--- src/rtl/mmio_hub_if.sv ---
// Register bus between a CPU-side master and mmio_hub.
// Requests are one per cycle: io_cs && io_read (or io_write) is a request,
// there is no stall. io_rvalid is a one-cycle pulse exactly one cycle after
// each accepted read and qualifies io_rdata.
interface mmio_hub_if #(
  parameter int AW = 4
) ();
  logic          io_cs;
  logic          io_read;
  logic          io_write;
  logic [AW-1:0] io_addr;
  logic [31:0]   io_wdata;
  logic [31:0]   io_rdata;
  logic          io_rvalid;

  modport master (
    output io_cs, io_read, io_write, io_addr, io_wdata,
    input  io_rdata, io_rvalid
  );

  modport slave (
    input  io_cs, io_read, io_write, io_addr, io_wdata,
    output io_rdata, io_rvalid
  );
endinterface

--- src/rtl/mmio_hub.sv ---
// Memory-mapped LED/switch hub: per channel LED, debounced SW, sticky EDGE
// flags (W1C) and CTRL (irq enable, LED mirror), with a registered read port.
module mmio_hub #(
  parameter int NCH       = 3,
  parameter int CH_W      = 8,
  parameter int DB_CYCLES = 4
) (
  input  logic                clock,
  input  logic                rst,
  mmio_hub_if.slave           bus,
  input  logic [NCH*CH_W-1:0] switch_i,
  output logic [NCH*CH_W-1:0] leds_o,
  output logic                irq
);

  localparam int AW    = $clog2(NCH) + 2;
  localparam int CNT_W = (DB_CYCLES > 1) ? $clog2(DB_CYCLES) : 1;
  // The counter holds the run length minus one, so it saturates at DB_CYCLES-1.
  localparam logic [CNT_W-1:0] CNT_MAX = CNT_W'(DB_CYCLES - 1);

  localparam logic [1:0] REG_LED  = 2'd0;
  localparam logic [1:0] REG_SW   = 2'd1;
  localparam logic [1:0] REG_EDGE = 2'd2;
  localparam logic [1:0] REG_CTRL = 2'd3;

  logic [NCH*CH_W-1:0] sync1_q, sync1_d;
  logic [NCH*CH_W-1:0] sync2_q, sync2_d;
  logic [NCH*CH_W-1:0] prev_q,  prev_d;
  logic [CNT_W-1:0]    cnt_q  [NCH];
  logic [CNT_W-1:0]    cnt_d  [NCH];
  logic [CH_W-1:0]     sw_q   [NCH];
  logic [CH_W-1:0]     sw_d   [NCH];
  logic [CH_W-1:0]     edge_q [NCH];
  logic [CH_W-1:0]     edge_d [NCH];
  logic [CH_W-1:0]     led_q  [NCH];
  logic [CH_W-1:0]     led_d  [NCH];
  logic [1:0]          ctrl_q [NCH];
  logic [1:0]          ctrl_d [NCH];
  logic [NCH*CH_W-1:0] leds_q, leds_d;
  logic [31:0]         rdata_q, rdata_d;
  logic                rvalid_q, rvalid_d;
  logic                irq_q, irq_d;

  logic [AW-1:0] addr;
  logic [1:0]    reg_sel;
  int            ch_idx;
  logic          rd_en;
  logic          wr_en;
  logic          unused_wdata;

  assign addr         = bus.io_addr;
  assign reg_sel      = addr[1:0];
  assign ch_idx       = int'(addr >> 2);
  assign rd_en        = bus.io_cs & bus.io_read;
  assign wr_en        = bus.io_cs & bus.io_write;
  assign unused_wdata = &{1'b0, bus.io_wdata};

  // Synchroniser plus per-channel stability counter; SW follows the sample
  // only after it has held for DB_CYCLES consecutive cycles.
  always_comb begin
    sync1_d = switch_i;
    sync2_d = sync1_q;
    prev_d  = sync2_q;
    for (int c = 0; c < NCH; c++) begin
      if (sync2_q[c*CH_W +: CH_W] != prev_q[c*CH_W +: CH_W]) begin
        cnt_d[c] = '0;
      end else if (cnt_q[c] != CNT_MAX) begin
        cnt_d[c] = cnt_q[c] + 1'b1;
      end else begin
        cnt_d[c] = cnt_q[c];
      end
      if (cnt_d[c] == CNT_MAX) begin
        sw_d[c] = sync2_q[c*CH_W +: CH_W];
      end else begin
        sw_d[c] = sw_q[c];
      end
    end
  end

  // Register writes; a fresh SW change overrides a same-cycle W1C on EDGE.
  always_comb begin
    for (int c = 0; c < NCH; c++) begin
      led_d[c]  = led_q[c];
      ctrl_d[c] = ctrl_q[c];
      edge_d[c] = edge_q[c];
      if (wr_en && (ch_idx == c)) begin
        case (reg_sel)
          REG_LED:  led_d[c]  = bus.io_wdata[CH_W-1:0];
          REG_EDGE: edge_d[c] = edge_q[c] & ~bus.io_wdata[CH_W-1:0];
          REG_CTRL: ctrl_d[c] = bus.io_wdata[1:0];
          default:  ;
        endcase
      end
      edge_d[c] = edge_d[c] | (sw_d[c] ^ sw_q[c]);
    end
  end

  // Read port returns pre-write state; unmapped channels read as zero.
  always_comb begin
    rdata_d  = rdata_q;
    rvalid_d = 1'b0;
    if (rd_en) begin
      rvalid_d = 1'b1;
      rdata_d  = '0;
      for (int c = 0; c < NCH; c++) begin
        if (ch_idx == c) begin
          case (reg_sel)
            REG_LED:  rdata_d = 32'(led_q[c]);
            REG_SW:   rdata_d = 32'(sw_q[c]);
            REG_EDGE: rdata_d = 32'(edge_q[c]);
            REG_CTRL: rdata_d = {30'b0, ctrl_q[c]};
            default:  rdata_d = '0;
          endcase
        end
      end
    end
  end

  always_comb begin
    leds_d = '0;
    irq_d  = 1'b0;
    for (int c = 0; c < NCH; c++) begin
      leds_d[c*CH_W +: CH_W] = ctrl_q[c][1] ? sw_q[c] : led_q[c];
      irq_d = irq_d | (ctrl_q[c][0] & (|edge_q[c]));
    end
  end

  always_ff @(posedge clock) begin
    if (rst) begin
      sync1_q  <= '0;
      sync2_q  <= '0;
      prev_q   <= '0;
      leds_q   <= '0;
      rdata_q  <= '0;
      rvalid_q <= 1'b0;
      irq_q    <= 1'b0;
      for (int c = 0; c < NCH; c++) begin
        cnt_q[c]  <= '0;
        sw_q[c]   <= '0;
        edge_q[c] <= '0;
        led_q[c]  <= '0;
        ctrl_q[c] <= '0;
      end
    end else begin
      sync1_q  <= sync1_d;
      sync2_q  <= sync2_d;
      prev_q   <= prev_d;
      leds_q   <= leds_d;
      rdata_q  <= rdata_d;
      rvalid_q <= rvalid_d;
      irq_q    <= irq_d;
      for (int c = 0; c < NCH; c++) begin
        cnt_q[c]  <= cnt_d[c];
        sw_q[c]   <= sw_d[c];
        edge_q[c] <= edge_d[c];
        led_q[c]  <= led_d[c];
        ctrl_q[c] <= ctrl_d[c];
      end
    end
  end

  assign leds_o        = leds_q;
  assign irq           = irq_q;
  assign bus.io_rdata  = rdata_q;
  assign bus.io_rvalid = rvalid_q;

endmodule

--- src/flat_wrapper.sv ---
// flat-port wrapper written by rule: the top's interface ports become plain ports
module mmio_hub_flat 
#(
  parameter int NCH       = 3,
  parameter int CH_W      = 8,
  parameter int DB_CYCLES = 4
)
  (clock, rst, switch_i, leds_o, irq, bus_io_cs, bus_io_read, bus_io_write, bus_io_addr, bus_io_wdata, bus_io_rdata, bus_io_rvalid);
  mmio_hub_if bus_i ();
  input  logic clock;
  input  logic rst;
  input  logic [NCH*CH_W-1:0] switch_i;
  output logic [NCH*CH_W-1:0] leds_o;
  output logic irq;
  input wire logic [$bits(bus_i.io_cs)-1:0] bus_io_cs;
  input wire logic [$bits(bus_i.io_read)-1:0] bus_io_read;
  input wire logic [$bits(bus_i.io_write)-1:0] bus_io_write;
  input wire logic [$bits(bus_i.io_addr)-1:0] bus_io_addr;
  input wire logic [$bits(bus_i.io_wdata)-1:0] bus_io_wdata;
  output wire logic [$bits(bus_i.io_rdata)-1:0] bus_io_rdata;
  output wire logic [$bits(bus_i.io_rvalid)-1:0] bus_io_rvalid;
  assign bus_i.io_cs = bus_io_cs;
  assign bus_i.io_read = bus_io_read;
  assign bus_i.io_write = bus_io_write;
  assign bus_i.io_addr = bus_io_addr;
  assign bus_i.io_wdata = bus_io_wdata;
  assign bus_io_rdata = bus_i.io_rdata;
  assign bus_io_rvalid = bus_i.io_rvalid;
  mmio_hub #(.NCH(NCH), .CH_W(CH_W), .DB_CYCLES(DB_CYCLES)) u_core (.clock(clock), .rst(rst), .bus(bus_i), .switch_i(switch_i), .leds_o(leds_o), .irq(irq));
endmodule
--- config.mk ---
export PLATFORM = asap7
export DESIGN_NAME = mmio_hub_flat
export DESIGN_NICKNAME = d
export VERILOG_FILES = /design/src/rtl/mmio_hub_if.sv /design/src/rtl/mmio_hub.sv /design/src/flat_wrapper.sv
export SDC_FILE = /design/constraint.sdc
export NUM_CORES = 1
export LEC_CHECK = 0
export BUFFER_PORTS_ARGS = -buffer_cell BUFx4_ASAP7_75t_R
export CORE_MARGIN = 1
export CORE_UTILIZATION = 58
export CORNER = BC
export CTS_CLUSTER_DIAMETER = 8
export DETAILED_ROUTE_END_ITERATION = 7
export HOLD_SLACK_MARGIN = 12.0
export PLACE_DENSITY = 0.93
export SLEW_MARGIN = 20
export SYNTH_ARGS = -nofsm -noshare
export SYNTH_HDL_FRONTEND = slang
export SYNTH_SLANG_ARGS = --single-unit
export TNS_END_PERCENT = 1
--- constraint.sdc ---
# times in ps, capacitances in fF
create_clock -name clock -period 228 [get_ports clock]
set_input_delay 45.6 -clock clock [delete_from_list [all_inputs] [get_ports clock]]
set_output_delay 45.6 -clock clock [all_outputs]
set_load 2 [all_outputs]
Yosys cells after proc, flatten, opt, wreduce, memory -nomap -nowiden --
Memories as Yosys holds them, arrays and structs flattened. Index checks and enable logic that the tools add are counted.
Operators by class: multiplexer cells 55, eq/ne operators 14, add/sub/neg operators 3, reduce and logical (&&, ||, !) cells 8, bitwise logic cells 32
Operators by type and width (count):
- 32-bit case mux with 4 select lines | 3
- 8-bit 2-to-1 mux | 27
- 32-bit 2-to-1 mux | 3
- 2-bit 2-to-1 mux | 18
- 32-bit zero test | 1
- 8-bit AND | 3
- 8-bit inequality test | 3
- 8-bit OR | 3
- 8-bit OR reduction | 3
- 8-bit bitwise XOR | 3
- 1-bit OR | 17
- 2-bit equality test, second input constant | 7
- 8-bit inverter | 1
- 2-bit by 1-bit adder with 2-bit output, second input constant | 3
- 2-bit inequality test, second input constant | 3
- 1-bit AND | 5
- 1-bit 2-to-1 mux | 4
- 1-bit logical AND | 3
- 2-bit by 1-bit equality test with 1-bit output, second input constant | 1
- 2-bit zero test | 1
Word-level totals: memories 5, word-level logic and storage cells 124, register bits 130, RAM bits 84, input port bits 65, output and inout bits 58
Memories:
- u_core.edge_q | depth 3, bits a word 8, rd ports 3, clocked after memory_dff 0, write ports 3, RTL line mmio_hub.sv:33 | logic [CH_W-1:0] edge_q [NCH];
- u_core.led_q | depth 3, bits a word 8, rd ports 3, clocked after memory_dff 0, write ports 3, RTL line mmio_hub.sv:35 | logic [CH_W-1:0] led_q [NCH];
- u_core.sw_q | depth 3, bits a word 8, rd ports 3, clocked after memory_dff 0, write ports 3, RTL line mmio_hub.sv:31 | logic [CH_W-1:0] sw_q [NCH];
- u_core.cnt_q | depth 3, bits a word 2, rd ports 3, clocked after memory_dff 0, write ports 3, RTL line mmio_hub.sv:29 | logic [CNT_W-1:0] cnt_q [NCH];
- u_core.ctrl_q | depth 3, bits a word 2, rd ports 3, clocked after memory_dff 0, write ports 3, RTL line mmio_hub.sv:37 | logic [1:0] ctrl_q [NCH];

Logic depth before layout (Yosys ltp) --
Gate-level depths: netlist of run 1. An unclocked memory read counts as a cell.
word-level depth 9, depth in mapped cells 7

Worst setup path before layout of run 1 --
Ideal clock, no wire load.
path type register to register, from register u_core.sync2_q[3], in the netlist u_core.prev_d[3], to memory u_core.edge_q[0][5], clock period less this slack 187.2 ps, slack 40.8 ps, data arrival time 172.1 ps, buffers on the path 1, cell stages (with the launch flop) 7, cells stage by stage DFFHQNx1 -> XNOR2x1 -> AND4x1 -> AND5x2 -> BUFx12f -> AO21x1 -> AND2x2
RTL lines:
- start: declaration | RTL line mmio_hub.sv:27 | logic [NCH*CH_W-1:0] sync2_q, sync2_d;
- start signal: assignment | RTL line mmio_hub.sv:146 | sync2_q <= sync2_d;
- end: declaration | RTL line mmio_hub.sv:33

==> run metrics, run 1 <==
H-tree Lvls 4; WP buf/inv 0; Total GRT Usage 9.645%; status finished clean; Min Clock Period, post-route between 200 and 250 ps; Top Ports 123; skew final around 4.8 ps; Max-Cap Viols 0; synthesized flop and latch total 190; Final nets 1058; unrepaired setup endpoints after global routing false; Yosys top cell by area DFFHQNx1; commonest non-fill, non-tap cell in the layout DFFHQNx1; Worst-Skew Late Latency 64 ps; height of the die 16.54 um; CTS clk-pin slew, worst paths 16 ps; TNS Setup 0 ps; TritonRoute pass-1 iters 4; Vias per Instance about 6.9; Critical Path RT roughly 290 ps; worst slew pin tran 111.8 ps; kind of cell adding the most delay to the critical path simple AND/OR/NAND/NOR gates; crit end category register; Chip Width ~17 um; WL final ~2200 um; Yosys warning count 6; pre-CTS setup slack 13.16 ps; fin crit share 95.92%; WL per Instance 1.959 um; Slew headroom 65.07%; Seq/Total Area, Yosys 45.17%; M4 WL between 200 and 250 um; Vias 7718; Mapped Cells 880; Final ANT Viol Nets 0; ant diodes 0; Initial Utilization 59.22%; Core Area 207.1 um2; number of CTS-inserted buffers 17; Crit Path Class reg -> reg; Area Growth Syn to Fin 14.48%; Resized cells post-CTS 0; highest routed layer M5; CTS tree built; Tot Pwr 0.002740 W; Slew Limit Fails 0; Hold Slack 21.21 ps; vias in the first global route ~7000; Area contributors post-synth DFFHQNx1 (45%), OA211x2 (8.2%), NAND2x1 (5.8%), AND2x2 (5.1%), BUFx2 (4.2%); share of cells above drive strength 1 42.74%; DRT M2 WL around 790 um; VDD IR-drop max 0.007768 V; hpwl dp between 1500 and 2000 um; type of the tightest min-delay check in -> reg; CTS root buf BUFx4; Setup violations, final 0; clk buf depth 2; most frequent cells in the layout DFFHQNx1 (190), OA211x2 (86), NAND2x1 (81); die area approximately 270 um2; Crit path largest cell delay about 60 ps; LEAKAGE 90.91 nW; Critical Path Start Type register; Cell Chain, Critical Path XNOR2x1 -> AND4x1 -> AND5x2 -> NOR3x1 -> AO21x2; total gr overflow 0; Hold Fails Final Rpt 0; # fillers 972; # clock sinks 190; initial DRC count 250; residual DRC count 0; Worst Path Arrival between 200 and 300 ps; GP Congestion 0.6011; CP max stage cell AND5x2; Port Buffer Count 74; share of the synthesized area in the top cell type 45.17%; largest net degree at the start of global routing 64; row count 53; Post-Syn Area approximately 120 um2; final worst slack 9.303 ps; M3 wire length 1088 um; P per Cell Area 19510 nW/um2; syn avg cell area 0.1394 um2; CP max FO 24; first-pass GRT wire length 3437 um; Distinct cells, synth 33; Fmax 4573 MHz
-- metal layers --
metal / vias to the layer above / GRT usage (%)
M1: 3080 / -
M2: 4039 / 21.88
M3: 515 / 19.84
M4: 84 / 2.631
M5: 0 / 2.665
M6: 0 / 0
M7: - / 0
-- worst register-to-register path, stage delays in order, from the launching register on --
cell	delay, ps
DFFHQNx1	49
XNOR2x1	23
AND4x1	27
AND5x2	60
NOR3x1	34
AO21x2	22
-- layout make-up --
cell class	instances	area, um2	area share, %
timing repair buffer	155	14.22	10.12
multi-input combinational	526	56.75	40.42
clock inverter	9	1.443	1.028
tap	106	3.091	2.201
sequential	190	55.40	39.46
tie	24	1.050	0.7477
inverter	79	3.485	2.482
clock buffer	23	4.972	3.541
-- through the flow --
step                      util [%]  instance area, um2  std cells
final                        67.80               140.4       1112
after global routing         67.80               140.4       1112
after CTS                    67.76               140.3       1111
after detailed placement     62.69               129.8       1023
after global placement       62.69               129.8       1023
after floorplan                  -               123.7        903
-- kinds of logic (layout without fill, tap and decap cells) --
group                  after synthesis  in the layout  synth area share, %
AO/OA/AOI/OAI                      201            201                17.86
AND/OR/NAND/NOR                    277            277                21.99
XOR/XNOR                            48             48                6.419
other                                1             24              0.03566
flip-flops                         190            190                45.17
buffers and inverters              163            266                8.524
-- worst paths after layout --
kind | from | endpoint | slack (ps) | depth (start not counted)
max | u_core.prev_d[21] | u_core.sw_q[0][21] | 9 | 5
min | bus_io_read | u_core.bus.io_rdata[2] | 21 | 4
max reg2reg | u_core.prev_d[21] | u_core.sw_q[0][21] | 9 | 5
min reg2reg | u_core.sync1_q[18] | u_core.prev_d[18] | 30 | 1
-- state kept, by name (all words and copies together) (netlist names) --
signal / cells
u_core.edge_q: 24
u_core.led_q: 24
u_core.leds_o: 24
u_core.prev_d: 24
u_core.prev_q: 24
u_core.sw_q: 24
u_core.sync1_q: 24
u_core.bus.io_rdata: 8
u_core.cnt_q: 6
u_core.ctrl_q: 6
u_core.bus.io_rvalid: 1
u_core.irq: 1
-- cells in the mapped netlist --
| cell | count |
|---|---|
| DFFHQNx1 | 190 |
| OA211x2 | 86 |
| NAND2x1 | 81 |
| INVx1 | 78 |
| AND2x2 | 72 |
| BUFx2 | 70 |
| NOR2x1 | 49 |
| AO21x1 | 44 |
| AO21x2 | 24 |
| AOI21x1 | 24 |
| NOR3x1 | 24 |
| XOR2x2 | 24 |
| OR3x1 | 22 |
| XNOR2x1 | 12 |
| XNOR2x2 | 12 |
| OA21x2 | 10 |
| AND4x1 | 9 |
| AND3x1 | 8 |
| BUFx3 | 7 |
| AO32x1 | 6 |
| OA22x2 | 6 |
| AND4x2 | 3 |
| AND5x1 | 3 |
| AND5x2 | 3 |
| BUFx12f | 3 |
| BUFx5 | 2 |
| OR5x1 | 2 |
| BUFx4 | 1 |
| BUFx6f | 1 |
| INVx2 | 1 |
| OA222x2 | 1 |
| OR4x1 | 1 |
| TIELOx1 | 1 |
-- power breakdown --
part | internal [W] | switching, W
clock | 0.000653 | 0.000510
sequential | 0.00129 | 0.0000222
combinational | 0.000142 | 0.000125
-- repair_timing --
action,CTS,global route
endpoints found under the hold margin,42,2
setup buffers,0,0
hold buffers,56,1
(Power assumes the default switching activity.)
==> inputs of run 2 (changes only) <==
--- a/config.mk
+++ b/config.mk
@@ -7,12 +7,13 @@
 export LEC_CHECK = 0
 export BUFFER_PORTS_ARGS = -buffer_cell BUFx4_ASAP7_75t_R
 export CORE_MARGIN = 1
-export CORE_UTILIZATION = 58
+export CORE_UTILIZATION = 60
 export CORNER = BC
+export CTS_BUF_LIST = BUFx4_ASAP7_75t_R BUFx8_ASAP7_75t_R
 export CTS_CLUSTER_DIAMETER = 8
 export DETAILED_ROUTE_END_ITERATION = 7
 export HOLD_SLACK_MARGIN = 12.0
-export PLACE_DENSITY = 0.93
+export PLACE_DENSITY = 0.95
 export SLEW_MARGIN = 20
 export SYNTH_ARGS = -nofsm -noshare
 export SYNTH_HDL_FRONTEND = slang
==> run 2 against run 1 <==
Flip-flop and latch count is the same. Sequential power barely moved. Wire length up 0.18%. Critical endpoint is now u_core.sw_q[0][14].
==> run metrics, run 2 (synthesized netlist as in run 1, its figures left out) <==
Chip Width between 15 and 20 um; commonest non-fill, non-tap cell in the layout DFFHQNx1; Tot Pwr between 0.002 and 0.0025 W; die area 265.6 um2; Worst-Skew Late Latency 60 ps; GP Congestion 0.6083; Vias per Instance 6.954; H-tree Lvls 4; # fillers 874; Fmax 4825 MHz; M3 wire length about 1100 um; largest net degree at the start of global routing 55; CTS tree built; Crit Path Class reg -> reg; Min Clock Period, post-route 207.3 ps; Top Ports between 100 and 150; vias in the first global route 6878; Setup violations, final 0; Port Buffer Count 74; Final ANT Viol Nets 0; Worst Path Arrival 264 ps; Initial Utilization between 60% and 70%; row count 52; status finished clean; hpwl dp 1589 um; total gr overflow 0; # clock sinks 190; worst slew pin tran 85.37 ps; VDD IR-drop max 0.005505 V; skew final 4.671 ps; most frequent cells in the layout DFFHQNx1 (190), OA211x2 (86), NAND2x1 (81); Critical Path Start Type register; type of the tightest min-delay check in -> reg; highest routed layer M5; Max-Cap Viols 0; unrepaired setup endpoints after global routing false; CTS root buf BUFx4; residual DRC count 0; clk buf depth 2; CP max FO 7; number of CTS-inserted buffers 17; Post-CTS Setup Bufs 0; ant diodes 0; DRT M2 WL a little under 800 um; share of cells above drive strength 1 42.51%; Resized cells post-CTS 0; Slew Limit Fails 0; Total GRT Usage approximately a tenth; CTS clk-pin slew, worst paths 16 ps; first-pass GRT wire length between 3000 and 4000 um; TNS Setup 0 ps; WL per Instance 1.973 um; WL final 2182 um; Vias 7691; Final nets between 1000 and 1500; Area Growth Syn to Fin 12.83%; Critical Path RT 285 ps; hold_buf cts 25; Core Area 200.2 um2; Hold Fails Final Rpt 0; initial DRC count 288; crit end category register; fin crit share 90.90%; Slew headroom 73.32%; height of the die between 15 and 20 um; TritonRoute pass-1 iters 4; P per Cell Area 17500 nW/um2; LEAKAGE between 80 and 90 nW; M4 WL between 200 and 250 um
## run 2: changes by cell type in the layout (fill, tap and decap cells not counted), sizes merged
cell,previous run,this run
INV,86,89
BUF,178,171
## run 2: layout make-up
| class | count | area (um2) | area share, % |
|---|---|---|---|
| multi-input cells | 526 | 56.75 | 41.01 |
| flip-flops and latches | 190 | 55.40 | 40.04 |
| repair buffers | 153 | 14.10 | 10.19 |
| inverters | 79 | 3.485 | 2.518 |
| clock buffers | 18 | 3.076 | 2.223 |
| well taps | 104 | 3.033 | 2.192 |
| clock inverters | 12 | 1.487 | 1.075 |
| tie cells | 24 | 1.050 | 0.7586 |
## run 2: where the power goes
part           internal, W  switching, W  total (W)
registers          0.00129     0.0000222    0.00131
clock network     0.000383      0.000466   0.000849
logic             0.000140      0.000125   0.000265
## run 2: worst paths after layout
check / from / end / slack [ps] / cells past startpoint
min: bus_io_wdata[6] / u_core.led_q[0][22] / 15 / 2
min reg2reg: u_core.sync1_q[21] / u_core.prev_d[21] / 30 / 1
max: u_core.prev_d[15] / u_core.sw_q[0][14] / 21 / 6
max reg2reg: u_core.prev_d[15] / u_core.sw_q[0][14] / 21 / 6
## run 2: worst max-delay path, cell delays in order, from the launching register on
cell,delay (ps)
DFFHQNx1,51
XNOR2x1,22
AND4x1,29
AND5x2,41
BUFx3,24
NOR3x1,15
AO21x2,20
## run 2: layer usage
metal  global-route usage, %  vias up
M4                     3.009       75
M1                         -     3075
M6                         0        0
M2                     22.37     4007
M7                         0        -
M3                     20.05      534
M5                     3.046        0
## run 2: stage by stage
step                      setup slack, ps  hold slack (ps)  cell area [um2]  std cells  util [%]
after detailed placement            3.959            33.07            130.0       1023     64.93
after floorplan                     40.84            32.82            123.7        903         -
final                               20.75            14.87            138.4       1106     69.14
after CTS                           24.96            12.41            136.3       1078     68.12
after global placement              7.194            33.01            130.0       1023     64.93
after global routing                17.95            12.26            138.4       1106     69.14
==> inputs of run 3 (changes only) <==
--- a/config.mk
+++ b/config.mk
@@ -5,13 +5,13 @@
 export SDC_FILE = /design/constraint.sdc
 export NUM_CORES = 1
 export LEC_CHECK = 0
-export BUFFER_PORTS_ARGS = -buffer_cell BUFx4_ASAP7_75t_R
 export CORE_MARGIN = 1
-export CORE_UTILIZATION = 60
+export CORE_UTILIZATION = 65
 export CORNER = BC
 export CTS_BUF_LIST = BUFx4_ASAP7_75t_R BUFx8_ASAP7_75t_R
 export CTS_CLUSTER_DIAMETER = 8
 export DETAILED_ROUTE_END_ITERATION = 7
+export DONT_BUFFER_PORTS = 1
 export HOLD_SLACK_MARGIN = 12.0
 export PLACE_DENSITY = 0.95
 export SLEW_MARGIN = 20
==> run 3 against run 2 <==
Register-to-register slack worse by 2 ps. Clock power is 8.8% higher. First-iteration DRC count is 18% higher. Critical path type unchanged.
==> run metrics, run 3 (synthesized netlist as in run 1, its figures left out) <==
P per Cell Area 18380 nW/um2; CTS clk-pin slew, worst paths 15 ps; VDD IR-drop max around 0.0064 V; most frequent cells in the layout DFFHQNx1 (190), BUFx2 (106), OA211x2 (86); Vias between 7000 and 8000; Min Clock Period, post-route approximately 210 ps; largest net degree at the start of global routing 70; Crit Path Class reg -> reg; WL final 2226 um; Core Area 184.4 um2; Final nets 1027; first-pass GRT wire length 3467 um; number of CTS-inserted buffers 17; flop-to-flop setup slack 19 ps; Critical Path RT 283 ps; Slew Limit Fails 0; Final ANT Viol Nets 0; initial DRC count 340; Worst Path Arrival between 200 and 300 ps; type of the tightest min-delay check in -> reg; # fillers 837; worst slew pin tran 119.7 ps; LEAKAGE 84.65 nW; row count 50; Top Ports 123; Setup violations, final 0; residual DRC count 0; commonest non-fill, non-tap cell in the layout DFFHQNx1; CP max FO 16; Slew headroom 62.59%; GP Congestion between 0.5 and 0.6; Register Area 55.40 um2; Max-Cap Viols 0; WL per Instance approximately 2.1 um; ant diodes 0; crit end category register; Hold Slack 15.54 ps; vias in the first global route 7084; CTS root buf BUFx4; # clock sinks 190; Port Buffer Count 0; hpwl dp about 1500 um; skew final 4.676 ps; Critical Path Start Type register; total gr overflow 0; Multi-input gate area 56.75 um2; unrepaired setup endpoints after global routing false; height of the die 15.74 um; Total GRT Usage between 10 and 15%; Vias per Instance about 7.3; Chip Width roughly 16 um; clk buf depth 2; TritonRoute pass-1 iters 5; H-tree Lvls 4; CTS tree built; Fmax 4785 MHz; die area 247.6 um2; TNS Setup 0 ps; share of cells above drive strength 1 40.92%; Worst-Skew Late Latency 60 ps; Hold Fails Final Rpt 0; fin crit share roughly 92%; Initial Utilization 66.50%; status finished clean; Area Growth Syn to Fin 9.297%
==> run 3: what timing repair did <==
item | CTS | global route
setup buffers | 0 | 0
hold buffers | 107 | 0
endpoints found under the setup margin | 0 | 0
endpoints found under the hold margin | 127 | 0
==> run 3: critical path, stage by stage, from the launching register on <==
cell and delay (ps):
DFFHQNx1 49, XNOR2x1 21, AND4x1 27, AND5x2 40, BUFx6f 22, NOR3x1 17, AO21x2 21
==> run 3: cell type report <==
| class | instances | share of cell area [%] |
|---|---|---|
| multi-input cells | 526 | 42.33 |
| flip-flops and latches | 190 | 41.33 |
| repair buffers | 124 | 7.092 |
| clock buffers | 22 | 2.817 |
| inverters | 79 | 2.600 |
| well taps | 100 | 2.175 |
| clock inverters | 10 | 0.8701 |
| tie cells | 24 | 0.7831 |
==> run 3: per-stage QoR <==
step / setup WS (ps) / instances / cell area (um2) / power [W] / util (%)
final: 19.00 / 1075 / 134.0 / 0.002464 / 72.68
after global routing: 14.49 / 1075 / 134.0 / 0.002512 / 72.68
after CTS: 22.74 / 1075 / 134.0 / 0.002468 / 72.68
after detailed placement: 25.40 / 936 / 121.2 / 0.001521 / 65.72
after global placement: 27.06 / 936 / 121.2 / 0.001519 / 65.72
after floorplan: 40.84 / 903 / 123.7 / 0.001548 / -
==> run 3: final timing paths <==
path	startpoint	end	depth (start not counted)
max	u_core.prev_d[3]	u_core.sw_q[0][1]	6
min	bus_io_addr[1]	u_core.bus.io_rdata[2]	3
max reg2reg	u_core.prev_d[3]	u_core.sw_q[0][1]	6
min reg2reg	u_core.sync1_q[21]	u_core.prev_d[21]	1
==> run 3: routing by layer <==
metal | share of wire [%] | routed length [um] | track usage, %
M6 | 0 | 0 | 0
M3 | 48 | 1076 | 22.03
M5 | 3.7 | 82 | 3.535
M7 | 0 | 0 | 0
M2 | 34 | 758 | 24.61
M4 | 14 | 309 | 3.752
==> run 3: power breakdown <==
| group | internal (W) | switching (W) | leakage, nW |
|---|---|---|---|
| combinational | 0.000121 | 0.000110 | 49.5 |
| clock | 0.000458 | 0.000466 | 4.01 |
| sequential | 0.00129 | 0.0000223 | 31.1 |
